--- src/rtl/pdefs.sv ---
// Shared definitions for the packet controller and its execution datapath:
// opcode encodings, default widths and the tx serialiser state encoding.
package pdefs;

  localparam logic [2:0] OUT_DATA1 = 3'd0;
  localparam logic [2:0] OUT_DATA2 = 3'd1;
  localparam logic [2:0] OUT_RES   = 3'd2;
  localparam logic [2:0] LOAD      = 3'd3;
  localparam logic [2:0] LOAD_RES  = 3'd4;
  localparam logic [2:0] MUL       = 3'd5;
  localparam logic [2:0] MUL_ADD   = 3'd6;
  localparam logic [2:0] NO_OP     = 3'd7;

  localparam int DEF_DATA_W = 8;
  localparam int DEF_RES_W  = 16;

  typedef enum logic [1:0] {
    TX_IDLE  = 2'd0,
    TX_START = 2'd1,
    TX_DATA  = 2'd2,
    TX_STOP  = 2'd3
  } tx_state_e;

endpackage

--- src/rtl/ptx_ser.sv ---
// Framed serialiser: START (tx=0), DATA (width bits, LSB first), STOP (tx=1).
// load restarts a frame from a fresh snapshot; abort drops to IDLE with no stop bit.
module ptx_ser
  import pdefs::*;
#(
  parameter int MAX_W = DEF_RES_W,
  parameter int CW    = $clog2(MAX_W + 1)
) (
  input  logic             clk,
  input  logic             rst,
  input  logic             load,
  input  logic             abort,
  input  logic [CW-1:0]    width,
  input  logic [MAX_W-1:0] data,
  output logic             tx,
  output logic             active
);

  tx_state_e        state_q, state_d;
  logic [MAX_W-1:0] shreg_q, shreg_d;
  logic [CW-1:0]    cnt_q, cnt_d;

  // NOTE: sequential state uses non-blocking assignments so every flop samples pre-edge values.
  always_ff @(posedge clk or posedge rst) begin
    if (rst) begin
      state_q <= TX_IDLE;
      shreg_q <= '0;
      cnt_q   <= '0;
    end else begin
      state_q <= state_d;
      shreg_q <= shreg_d;
      cnt_q   <= cnt_d;
    end
  end

  // NOTE: every signal written here gets a default first, so no path can infer a latch.
  always_comb begin
    state_d = state_q;
    shreg_d = shreg_q;
    cnt_d   = cnt_q;
    if (load) begin
      state_d = TX_START;
      shreg_d = data;
      cnt_d   = width;
    end else if (abort) begin
      state_d = TX_IDLE;
    end else begin
      case (state_q)
        TX_START: state_d = TX_DATA;
        TX_DATA: begin
          shreg_d = shreg_q >> 1;
          cnt_d   = cnt_q - CW'(1);
          if (cnt_q <= CW'(1)) state_d = TX_STOP;
        end
        TX_STOP: state_d = TX_IDLE;
        default: state_d = TX_IDLE;
      endcase
    end
  end

  always_comb begin
    tx     = 1'b1;
    active = (state_q != TX_IDLE);
    case (state_q)
      TX_START: tx = 1'b0;
      TX_DATA:  tx = shreg_q[0];
      default:  tx = 1'b1;
    endcase
  end

endmodule

--- src/rtl/pdatapath.sv ---
// Execution stage behind the serial packet controller: serial operand loads, signed
// MUL / MUL_ADD into the accumulator, framed tx readback. PDATAPATH_SAT_EN saturates MUL_ADD.
module pdatapath
  import pdefs::*;
#(
  parameter int DATA_W = DEF_DATA_W,
  parameter int RES_W  = DEF_RES_W
) (
  input  logic             clk,
  input  logic             rst,
  input  logic [2:0]       opcode,
  input  logic             rx,
  output logic             tx,
  output logic             busy,
  output logic [RES_W-1:0] res
);

  localparam int CW = $clog2(RES_W + 1);

  logic [2:0]        opcode_q;
  logic [DATA_W-1:0] data1_q, data1_d, data2_q, data2_d;
  logic [RES_W-1:0]  res_q, res_d;
  logic [CW-1:0]     lcnt_q, lcnt_d;

  logic                     entry;
  logic [2*DATA_W-1:0]      chain;
  logic signed [RES_W-1:0]  op1_ext, op2_ext, prod_ext, sum, mac;

  assign entry = (opcode != opcode_q);
  assign chain = {data2_q, data1_q};

  // Product of two DATA_W operands always fits in RES_W, so the low RES_W bits are exact.
  assign op1_ext  = RES_W'($signed(data1_q));
  assign op2_ext  = RES_W'($signed(data2_q));
  assign prod_ext = op1_ext * op2_ext;
  assign sum      = $signed(res_q) + prod_ext;

`ifdef PDATAPATH_SAT_EN
  logic ovf, unf;
  assign ovf = ~res_q[RES_W-1] & ~prod_ext[RES_W-1] &  sum[RES_W-1];
  assign unf =  res_q[RES_W-1] &  prod_ext[RES_W-1] & ~sum[RES_W-1];
  assign mac = ovf ? {1'b0, {(RES_W-1){1'b1}}} :
               unf ? {1'b1, {(RES_W-1){1'b0}}} : sum;
`else
  assign mac = sum;
`endif

  always_ff @(posedge clk or posedge rst) begin
    if (rst) begin
      opcode_q <= NO_OP;
      data1_q  <= '0;
      data2_q  <= '0;
      res_q    <= '0;
      lcnt_q   <= '0;
    end else begin
      opcode_q <= opcode;
      data1_q  <= data1_d;
      data2_q  <= data2_d;
      res_q    <= res_d;
      lcnt_q   <= lcnt_d;
    end
  end

  // Entry arms the load counter; shifting starts on the following cycle.
  always_comb begin
    data1_d = data1_q;
    data2_d = data2_q;
    res_d   = res_q;
    lcnt_d  = lcnt_q;
    case (opcode)
      LOAD: begin
        if (entry) begin
          lcnt_d = CW'(2 * DATA_W);
        end else if (lcnt_q != '0) begin
          {data2_d, data1_d} = {rx, chain[2*DATA_W-1:1]};
          lcnt_d             = lcnt_q - CW'(1);
        end
      end
      LOAD_RES: begin
        if (entry) begin
          lcnt_d = CW'(RES_W);
        end else if (lcnt_q != '0) begin
          res_d  = {rx, res_q[RES_W-1:1]};
          lcnt_d = lcnt_q - CW'(1);
        end
      end
      MUL:     if (entry) res_d = prod_ext;
      MUL_ADD: if (entry) res_d = mac;
      default: ;
    endcase
  end

  logic             tx_load, tx_abort, tx_active;
  logic [CW-1:0]    tx_width;
  logic [RES_W-1:0] tx_src;

  assign tx_load  = entry & (opcode inside {OUT_DATA1, OUT_DATA2, OUT_RES});
  assign tx_abort = entry & ~tx_load;

  always_comb begin
    tx_src   = res_q;
    tx_width = CW'(RES_W);
    case (opcode)
      OUT_DATA1: begin
        tx_src   = RES_W'(data1_q);
        tx_width = CW'(DATA_W);
      end
      OUT_DATA2: begin
        tx_src   = RES_W'(data2_q);
        tx_width = CW'(DATA_W);
      end
      default: ;
    endcase
  end

  ptx_ser #(
    .MAX_W (RES_W),
    .CW    (CW)
  ) u_ptx_ser (
    .clk    (clk),
    .rst    (rst),
    .load   (tx_load),
    .abort  (tx_abort),
    .width  (tx_width),
    .data   (tx_src),
    .tx     (tx),
    .active (tx_active)
  );

  assign busy = tx_active | (lcnt_q != '0);
  assign res  = res_q;

endmodule

--- config.mk ---
export PLATFORM = ihp-sg13g2
export DESIGN_NAME = pdatapath
export DESIGN_NICKNAME = d
export VERILOG_FILES = /design/src/rtl/pdefs.sv /design/src/rtl/ptx_ser.sv /design/src/rtl/pdatapath.sv
export SDC_FILE = /design/constraint.sdc
export NUM_CORES = 1
export LEC_CHECK = 0
export BUFFER_PORTS_ARGS = -buffer_cell sg13g2_buf_4
export CAP_MARGIN = 20
export CORE_MARGIN = 20
export CORE_UTILIZATION = 50
export CTS_CLUSTER_SIZE = 6
export DETAILED_ROUTE_END_ITERATION = 6
export GPL_TIMING_DRIVEN = 1
export PLACE_DENSITY = 0.73
export SLEW_MARGIN = 15
export SYNTH_ARGS = -nofsm -noshare
export SYNTH_HDL_FRONTEND = slang
export SYNTH_SLANG_ARGS = --single-unit
--- constraint.sdc ---
create_clock -name clk -period 4.02 [get_ports clk]
set_clock_uncertainty 0.15 [all_clocks]
set_input_delay 1.005 -clock clk [delete_from_list [all_inputs] [get_ports clk]]
set_output_delay 1.005 -clock clk [all_outputs]
set_load 0.05 [all_outputs]
==> out/metrics.yaml, run 1 <==
route:
  via_per_inst: 6.449
  postRouteAntennaNets: 0
  drc: 0
  initialDrtViolationCount: 394
  wl_um: 25920
  metal2Wirelength_um: 13580
  vias: 7442
  first_pass_iters: 5
  wire_per_inst_um: 22.46
  dr_wl_metal4_um: 1039
  wl_metal3_um: 11260
layout:
  insertedDiodeCount: 0
  drive_above_1_share_pct: 6.846
  syn2layout_area_growth_pct: 7.658
  mostFrequentLayoutCell: "nand2_1"
  fillCellCount: 1496
  final_util_pct: 55.53
  final_area_um2: 14390
  final_cell_mix: "nand2_1, o21ai_1, buf_1"
  final_nets: 1161
setup_path:
  critical-path-top-delay-family: "compound AO/OA/AOI/OAI gates"
  cp_cell_sequence: "buf_1 > nand2_2 > o21ai_1 > xor2_1 > o21ai_1 > a21o_1 > xnor2_1 > buf_1 > xnor2_1 > nor4_1 > nor4_1 > o21ai_1 > a21oi_1 > a21oi_2 > o21ai_1 > buf_2 > a21oi_1 > or4_1 > buf_1 > nand3_1 > and4_2 > o21ai_1 > a21o_1 > a221oi_1"
  max_stage_delay_ns: 0.25
  end_kind: "register"
  cpMaxStageDelayCell: "or4_1"
  critical_path_buf_inv_count: 4
  critPathKind: "reg -> reg"
  critPathRequiredTime_ns: 4.03
  crit_path_end: "res[15]$_DFFE_PP0P_"
  cp.depth: 24
  critPathLaunchType: "register"
  reg2regPathDepth: 24
  cpMostUsedCell: "o21ai_1"
  rr_startpoint: "data1_q[3]$_DFFE_PP0P_"
  crit_fanout: 6
  crit_path_start: "data1_q[3]$_DFFE_PP0P_"
  cp.arrival_ns: 3.85
  r2r_end: "res[15]$_DFFE_PP0P_"
  r2r_slack_ns: 0.17
synthesis:
  synthMuxAreaShare_pct: 3.123
  yosys_warnings: 1
  synth-seq-cells: 63
  syn_area_per_cell_um2: 12.48
  synth_comb_area_leader: "simple AND/OR/NAND/NOR gates"
  synth-simple-area-share_pct: 28.16
  synth_xor_area_share_pct: 13.91
  ys_seq_area_share_pct: 23.10
  synth_cells: 1071
  netlist_area_um2: 13360
  synth.distinct_cells: 35
  synth_fp_nets: 1077
  synth-compound-area-share_pct: 21.80
sta:
  drv_slew: 0
  worst_pin_slew_ns: 0.4111
  final-setup-viol-count: 0
  period_share_pct: 95.75
  finalCriticalPeriod_ns: 3.849
  drv_fanout: 1
  fin_ws_ns: 0.1711
  max_freq_mhz: 259.8
  max-slew-margin-rel_pct: 83.60
  hold_slack_ns: 0.1314
  hold_viol: 0
die:
  die_width_um: 203.5
  core_area_um2: 25910
  initial_utilization_pct: 51.58
  rows: 42
  ios: 24
  die_h_um: 203.5
  die_area_um2: 41400
  nWellTaps: 0
cts:
  root_buffer: "buf_8"
  cts_buffers: 17
  clkLatencyLatePin_ns: 0.30
  max-clock-path-buffers: 2
  clk_transition_reported_paths_ns: 0.03
  cts_hold_buf: 0
  h-tree-depth: 4
  cts_num_sinks: 63
  cts_tree: "done"
worst_hold_path:
  hold_class: "reg -> reg"
global_routing:
  first_global_vias: 6990
  grt_pass1_wl_um: 41190
  antenna_found_initial: 0
  overflow: 0
  grt_max_degree: 17
  grt_use_total_pct: 8.066
placed_design:
  post-place-ws_ns: 0.04503
  routabilityCongestion: 0.4843
  dp.final_hpwl_um: 19880
  portBuffers: 23
  dpl_cell_area_um2: 13290
power_and_ir_drop:
  power_density_nw_per_um2: 332.2
  ir_drop_mv: 5.590
  leakage_nw: 795.0
run_status:
  outcome: "finished with violations"
  violations: "fanout limit"
run:
  maxCapViolations: 0
## cell usage after synthesis, drive strengths merged
library cell / count / area, um^2
a221oi: 23 / 333.8
nand3b: 15 / 190.5
nor4: 7 / 76.20
a21o: 29 / 368.3
nand3: 40 / 362.9
or3: 5 / 63.50
xor2: 42 / 609.6
nor2b: 10 / 90.72
xnor2: 86 / 1248
buf: 89 / 1098
and3: 7 / 88.91
and2: 49 / 446.3
o21ai: 113 / 1025
nand4: 12 / 130.6
inv: 41 / 226.8
or4: 3 / 43.55
or2: 14 / 127.0
dfrbpq: 63 / 3086
a22oi: 38 / 412.2
and4: 2 / 29.03
nand2b: 23 / 208.7
mux2: 23 / 417.3
nor3: 22 / 199.6
nand2: 149 / 1107
nor2: 82 / 598.8
a21oi: 84 / 772.9
## flip-flops by register name, indices dropped and copies added (netlist names)
name / flops
data1_q: 8
data2_q: 8
lcnt_q: 5
opcode_q: 3
res: 16
u_ptx_ser.cnt_q: 5
u_ptx_ser.shreg_q: 16
u_ptx_ser.state_q: 2
## metrics by stage
stage	setup TNS (ns)	cells	power, W
2_1_floorplan	0	1071	0.003416
6_report	0	1154	0.004779
4_1_cts	0	1114	0.004605
3_5_place_dp	0	1096	0.003752
3_3_place_gp	0	1096	0.003704
5_1_grt	-0.1002	1154	0.005112
## logic make-up after synthesis
logic type / count (synthesis)
AO/OA/AOI/OAI: 287
XOR/XNOR: 128
flip-flops: 63
buffers and inverters: 130
multiplexers: 23
AND/OR/NAND/NOR: 440
## cell type report
cell class	instances	area, um^2	area share, %
clock buffers	17	749.3	5.209
clock inverters	1	5.443	0.03784
inverters	41	226.8	1.576
multi-input cells	878	8963	62.30
flip-flops and latches	63	3092	21.49
repair buffers	154	1350	9.383
## worst reg2reg max path, stage by stage, from the launching register on
cell      delay, ns
dfrbpq_1       0.24
buf_1          0.16
nand2_2        0.12
o21ai_1        0.21
xor2_1         0.21
o21ai_1        0.13
a21o_1         0.16
xnor2_1        0.13
buf_1          0.16
xnor2_1        0.15
nor4_1         0.10
nor4_1         0.24
o21ai_1        0.14
a21oi_1        0.11
a21oi_2        0.06
o21ai_1        0.10
buf_2          0.13
a21oi_1        0.08
or4_1          0.25
buf_1          0.10
nand3_1        0.05
and4_2         0.23
o21ai_1        0.09
a21o_1         0.13
a221oi_1       0.11
## repair_timing
item	CTS	global route
setup buffers	0	40
gates resized for setup	0	14
endpoints found under the setup margin	0	4
## power by group
group          internal, W  switching (W)  total (W)
logic              0.00111        0.00159    0.00270
registers          0.00108       0.000158    0.00124
clock network     0.000595       0.000240   0.000836
## worst min-delay path by stage
stage	start	to	slack (ns)	cells past startpoint
floorplan	u_ptx_ser.shreg_q[2]$_DFFE_PP0P_	u_ptx_ser.shreg_q[2]$_DFFE_PP0P_	0.11	2
global placement	u_ptx_ser.shreg_q[5]$_DFFE_PP0P_	u_ptx_ser.shreg_q[5]$_DFFE_PP0P_	0.12	2
detailed placement	u_ptx_ser.shreg_q[4]$_DFFE_PP0P_	u_ptx_ser.shreg_q[4]$_DFFE_PP0P_	0.12	2
CTS	u_ptx_ser.shreg_q[4]$_DFFE_PP0P_	u_ptx_ser.shreg_q[4]$_DFFE_PP0P_	0.13	2
global route	u_ptx_ser.shreg_q[6]$_DFFE_PP0P_	u_ptx_ser.shreg_q[6]$_DFFE_PP0P_	0.15	2
finish	u_ptx_ser.shreg_q[4]$_DFFE_PP0P_	u_ptx_ser.shreg_q[4]$_DFFE_PP0P_	0.13	2
## metal layers
| metal | track usage, % | part of all wire [%] | vias to the layer above |
|---|---|---|---|
| Metal5 | 0 | 0.15 | - |
| Metal2 | 19.99 | 52 | 3344 |
| Metal1 | - | - | 3876 |
| Metal3 | 12.88 | 43 | 218 |
| Metal4 | 0.2017 | 4.0 | 4 |
Power figures use the tool's default switching activity.
==> inputs of run 2 (changes only) <==
--- a/config.mk
+++ b/config.mk
@@ -5,10 +5,11 @@
 export SDC_FILE = /design/constraint.sdc
 export NUM_CORES = 1
 export LEC_CHECK = 0
-export BUFFER_PORTS_ARGS = -buffer_cell sg13g2_buf_4
+export BUFFER_PORTS_ARGS = -buffer_cell sg13g2_buf_2
 export CAP_MARGIN = 20
 export CORE_MARGIN = 20
 export CORE_UTILIZATION = 50
+export CTS_BUF_LIST = sg13g2_buf_8
 export CTS_CLUSTER_SIZE = 6
 export DETAILED_ROUTE_END_ITERATION = 6
 export GPL_TIMING_DRIVEN = 1
==> out/metrics.yaml, run 2 (same netlist as run 1, synthesis figures left out) <==
die:
  die_width_um: 203.5
  ios: 24
  core_area_um2: 25910
  die_area_um2: 41400
  die_h_um: 203.5
  rows: 42
  initial_utilization_pct: 51.58
  nWellTaps: 0
setup_path:
  cpMaxStageDelayCell: "or4_1"
  cp.arrival_ns: 3.78
  cpMostUsedCell: "o21ai_1"
  crit_fanout: 8
  max_stage_delay_ns: 0.29
  reg2regPathDepth: 23
  critPathLaunchType: "register"
  critPathRequiredTime_ns: 3.95
  critPathKind: "reg -> reg"
  end_kind: "register"
  cp_cell_sequence: "buf_4 > a22oi_1 > o21ai_1 > xor2_1 > o21ai_1 > a21o_1 > xnor2_1 > xnor2_1 > buf_1 > a21oi_1 > a22oi_1 > and2_2 > xnor2_1 > and2_1 > o21ai_1 > a21oi_1 > or4_1 > buf_2 > o21ai_1 > and4_2 > o21ai_1 > a21o_1 > a221oi_1"
placed_design:
  routabilityCongestion: 0.4855
  dpl.cell_count: 1104
  post-place-ws_ns: 0.01611
  portBuffers: 23
  dp.final_hpwl_um: 20610
sta:
  max_freq_mhz: 259.8
  drv_slew: 0
  fin_ws_ns: 0.1715
  finalCriticalPeriod_ns: 3.849
  max-slew-margin-rel_pct: 63.76
  fin_setup_tns_ns: 0
  worst_pin_slew_ns: 0.9087
  hold_viol: 0
  drv_fanout: 1
  final-setup-viol-count: 0
  period_share_pct: 95.73
cts:
  cts_hold_buf: 0
  root_buffer: "buf_8"
  max-clock-path-buffers: 2
  clkLatencyLatePin_ns: 0.23
  h-tree-depth: 4
  cts_num_sinks: 63
  cts_buffers: 17
  clk_transition_reported_paths_ns: 0.03
  cts_tree: "done"
global_routing:
  antenna_found_initial: 0
  grt_max_degree: 17
  first_global_vias: 6961
  grt_use_total_pct: 8.282
  grt_pass1_wl_um: 41950
  overflow: 0
route:
  postRouteAntennaNets: 0
  wl_metal3_um: 11860
  via_per_inst: 6.492
  wl_um: 26540
  dr_wl_metal4_um: 977
  wire_per_inst_um: 22.86
  initialDrtViolationCount: 472
  first_pass_iters: 4
  metal2Wirelength_um: 13700
  drc: 0
  vias: 7537
layout:
  final_cell_mix: "nand2_1, o21ai_1, buf_1"
  drive_above_1_share_pct: 7.752
  insertedDiodeCount: 0
  mostFrequentLayoutCell: "nand2_1"
  final_util_pct: 54.23
  fillCellCount: 1568
  final_cell_count_no_fill: 1161
  final_nets: 1168
  syn2layout_area_growth_pct: 5.146
power_and_ir_drop:
  ir_drop_mv: 9.777
  leakage_nw: 791.3
  swShare_pct: 44.07
  p_seq_share_pct: 28.1
  power_density_nw_per_um2: 314.1
  total_power_w: 0.004413
  power_frac_clock_pct: 11.0
  p_sw_w: 0.001945
  p_int_w: 0.002467
  p_comb_share_pct: 61.0
run_status:
  outcome: "finished with violations"
  violations: "fanout limit"
worst_hold_path:
  worstHoldPathCells: 2
  hold_class: "reg -> reg"
run:
  maxCapViolations: 0
run 2: changes by cell type in the layout (fill, tap and decap cells not counted), moves of 2 or more:
cell      change
buf_2        +27
buf_4        -23
buf_8        +19
buf_16       -16
a21oi_1       -2
a21oi_2       +2
dfrbpq_1      -2
dfrbpq_2      +2
nor4_1        -2
nor4_2        +2
run 2: stage by stage:
step | cell area, um^2 | hold slack [ns]
2_1_floorplan | 13360 | 0.1106
3_3_place_gp | 13220 | 0.1197
3_5_place_dp | 13220 | 0.1316
4_1_cts | 13640 | 0.1388
5_1_grt | 14050 | 0.1536
6_report | 14050 | 0.1380
run 2: area by class of cell:
class | instances | area [um^2] | area share [%]
inverter | 41 | 226.8 | 1.614
sequential | 63 | 3095 | 22.03
clock inverter | 1 | 5.443 | 0.03874
multi-input combinational | 878 | 8990 | 63.99
clock buffer | 17 | 401.0 | 2.854
timing repair buffer | 161 | 1332 | 9.478
run 2: worst paths after layout:
| kind | startpoint | to | slack (ns) |
|---|---|---|---|
| setup reg to reg | data1_q[2]$_DFFE_PP0P_ | res[15]$_DFFE_PP0P_ | 0.17 |
| min in group asynchronous | rst | lcnt_q[1]$_DFFE_PP0P_ | 0.88 |
| hold reg to reg | u_ptx_ser.shreg_q[5]$_DFFE_PP0P_ | u_ptx_ser.shreg_q[5]$_DFFE_PP0P_ | 0.14 |
| hold / removal | u_ptx_ser.shreg_q[5]$_DFFE_PP0P_ | u_ptx_ser.shreg_q[5]$_DFFE_PP0P_ | 0.14 |
| setup / recovery | data1_q[2]$_DFFE_PP0P_ | res[15]$_DFFE_PP0P_ | 0.17 |
| max in group asynchronous | rst | data2_q[6]$_DFFE_PP0P_ | 2.05 |
run 2: timing repair:
item,in CTS,in global routing
pin swaps,1,30
setup buffers,1,38
setup endpoints to repair,1,4
resized for setup,0,27
run 2: worst max-delay path: cells and delay by family, from the launching register on:
family | cells | cell delay [ns]
xor gates and xnor gates | 4 | 0.72
buffers and inverters | 3 | 0.38
and+or+nand+nor | 4 | 0.76
DFF | 1 | 0.22
AOI/OAI and AO/OA | 12 | 1.49
run 2: power by group through the flow:
stage	Combinational, W	Sequential [W]	Clock [W]
final	0.00269	0.00124	0.000483
after global routing	0.00296	0.00126	0.000513
after CTS	0.00252	0.00123	0.000489
after detailed placement	0.00251	0.00124	0
after global placement	0.00245	0.00123	0
after floorplan	0.00215	0.00126	0
run 2: layer usage:
layer / GRT usage, % / vias to the layer above / share of wire, %
Metal4: 0.06371 / 2 / 3.7
Metal2: 20.35 / 3415 / 52
Metal5: 0 / - / 0.015
Metal1: - / 3887 / -
Metal3: 13.47 / 233 / 45
==> inputs of run 3 (changes only) <==
--- a/config.mk
+++ b/config.mk
@@ -5,6 +5,7 @@
 export SDC_FILE = /design/constraint.sdc
 export NUM_CORES = 1
 export LEC_CHECK = 0
+export ABC_AREA = 1
 export BUFFER_PORTS_ARGS = -buffer_cell sg13g2_buf_2
 export CAP_MARGIN = 20
 export CORE_MARGIN = 20
@@ -13,7 +14,7 @@
 export CTS_CLUSTER_SIZE = 6
 export DETAILED_ROUTE_END_ITERATION = 6
 export GPL_TIMING_DRIVEN = 1
-export PLACE_DENSITY = 0.73
+export PLACE_DENSITY = 0.74
 export SLEW_MARGIN = 15
 export SYNTH_ARGS = -nofsm -noshare
 export SYNTH_HDL_FRONTEND = slang
==> out/metrics.yaml, run 3 <==
setup_path:
  cp.arrival_ns: 3.25
  max_stage_delay_ns: 0.25
  critPathKind: "reg -> reg"
  crit_fanout: 6
  critPathLaunchType: "register"
  cpMaxStageDelayCell: "dfrbpq_1"
  critPathRequiredTime_ns: 3.97
  end_kind: "register"
  cpMostUsedCell: "nand2_2"
run_status:
  outcome: "finished with violations"
  violations: "fanout limit"
route:
  wl_um: 21250
  via_per_inst: 5.973
  drc: 0
  wire_per_inst_um: 20.30
  postRouteAntennaNets: 0
  first_pass_iters: 4
  vias: 6254
  initialDrtViolationCount: 267
synthesis:
  synth_most_common_cell: "nand2_1"
  synth.distinct_cells: 32
  synth.area.top_cells: "dfrbpq_1, nand2_1, xnor2_1"
  netlist_area_um2: 11810
  syn_area_per_cell_um2: 11.79
  synth_flop_cell: "dfrbpq_1"
  yosys_warnings: 1
  synth_top_area_share_pct: 26.14
  synthTopCellsByCount: "nand2_1, inv_1, nor2_1, xnor2_1, o21ai_1"
  synth_cells: 1001
  ys_seq_area_share_pct: 26.14
  synth_fp_nets: 1007
  synth-compound-area-share_pct: 16.70
  synthMuxAreaShare_pct: 0
  yosys.area.top_type: "dfrbpq_1"
  synth_comb_area_leader: "simple AND/OR/NAND/NOR gates"
  synth-seq-cells: 63
  synth_xor_area_share_pct: 13.65
  synth-simple-area-share_pct: 31.03
sta:
  final-setup-viol-count: 0
  fin_setup_tns_ns: 0
  worst_pin_slew_ns: 0.3606
  finalCriticalPeriod_ns: 3.301
  max_freq_mhz: 302.9
  hold_slack_ns: 0.1315
  drv_slew: 0
  rsz0062_at_grt: "no"
  hold_viol: 0
  period_share_pct: 82.12
  max-slew-margin-rel_pct: 85.62
  drv_fanout: 1
die:
  rows: 39
  initial_utilization_pct: 52.30
  die_width_um: 193.7
  die_area_um2: 37510
  die_h_um: 193.7
  ios: 24
  core_area_um2: 22570
  nWellTaps: 0
cts:
  cts_buffers: 17
  cts_setup_buffers: 0
  max-clock-path-buffers: 2
  cts_tree: "done"
  clk_transition_reported_paths_ns: 0.03
  root_buffer: "buf_8"
  clkLatencyLatePin_ns: 0.22
  h-tree-depth: 4
  postCtsResizedCells: 0
  cts_hold_buf: 0
  cts_num_sinks: 63
layout:
  final_cell_mix: "nand2_1, inv_1, nor2_1"
  fillCellCount: 1389
  final_cell_count_no_fill: 1047
  drive_above_1_share_pct: 8.214
  syn2layout_area_growth_pct: 2.244
  mostFrequentLayoutCell: "nand2_1"
  insertedDiodeCount: 0
  final_nets: 1054
global_routing:
  antenna_found_initial: 0
  grt_use_total_pct: 7.612
  grt_max_degree: 17
  first_global_vias: 6095
  grt_pass1_wl_um: 34400
  overflow: 0
placed_design:
  portBuffers: 23
  dpl.cell_count: 1029
  dp.final_hpwl_um: 17230
  routabilityCongestion: 0.4899
run:
  maxCapViolations: 0
worst_hold_path:
  hold_class: "reg -> reg"
## run 3: kinds of logic (layout without fill, tap and decap cells)
kind of cell / after synthesis / count (layout)
compound gates: 197 / 197
xor+xnor: 111 / 111
buf+inv: 182 / 228
flops: 63 / 63
simple gates: 448 / 448
## run 3: stage by stage
stage | cell area [um^2] | setup slack [ns] | utilization [%]
floorplan | 11810 | 1.229 | -
CTS | 12070 | 0.7305 | 53.48
detailed placement | 11660 | 0.7362 | 51.68
global route | 12070 | 0.3235 | 53.48
global placement | 11660 | 0.7947 | 51.68
finish | 12070 | 0.7189 | 53.48
## run 3: layout make-up
type                            instances  area [um^2]  share of cell area [%]
Inverter                              144        811.0                   6.719
Clock buffer                           17        401.0                   3.322
Sequential cell                        63         3086                   25.57
Clock inverter                          1        5.443                 0.04509
Multi-Input combinational cell        756         7247                   60.03
Timing Repair Buffer                   66        520.7                   4.314
## run 3: path summary, 6_finish.rpt
path | cells after the start | end | slack, ns | startpoint
hold reg to reg | 2 | u_ptx_ser.cnt_q[2]$_DFFE_PP0P_ | 0.13 | u_ptx_ser.cnt_q[2]$_DFFE_PP0P_
max in group asynchronous | 5 | data1_q[0]$_DFFE_PP0P_ | 2.02 | rst
setup reg to reg | 30 | res[15]$_DFFE_PP0P_ | 0.72 | data1_q[2]$_DFFE_PP0P_
hold / removal | 2 | u_ptx_ser.cnt_q[2]$_DFFE_PP0P_ | 0.13 | u_ptx_ser.cnt_q[2]$_DFFE_PP0P_
setup / recovery | 30 | res[15]$_DFFE_PP0P_ | 0.72 | data1_q[2]$_DFFE_PP0P_
min in group asynchronous | 2 | u_ptx_ser.cnt_q[1]$_DFFE_PP0P_ | 0.90 | rst
## run 3: worst max-delay path: cells and delay by family (launching register included)
family | cells | cell delay [ns]
AOI/OAI and AO/OA | 3 | 0.35
xor gates and xnor gates | 3 | 0.44
buffers and inverters | 1 | 0.19
DFF | 1 | 0.25
and+or+nand+nor | 23 | 1.79
## run 3: routing by layer
| metal | up-vias | track usage [%] | part of all wire (%) | wire (um) |
|---|---|---|---|---|
| Metal5 | - | 0 | 0.13 | 27 |
| Metal1 | 3359 | - | - | - |
| Metal3 | 131 | 12.89 | 45 | 9605 |
| Metal4 | 2 | 0.04797 | 3.1 | 668 |
| Metal2 | 2762 | 18.04 | 52 | 10950 |
Power of run 3 is not shown: default switching activity piles up to over one toggle a cycle in this logic, so the estimate is an artifact.
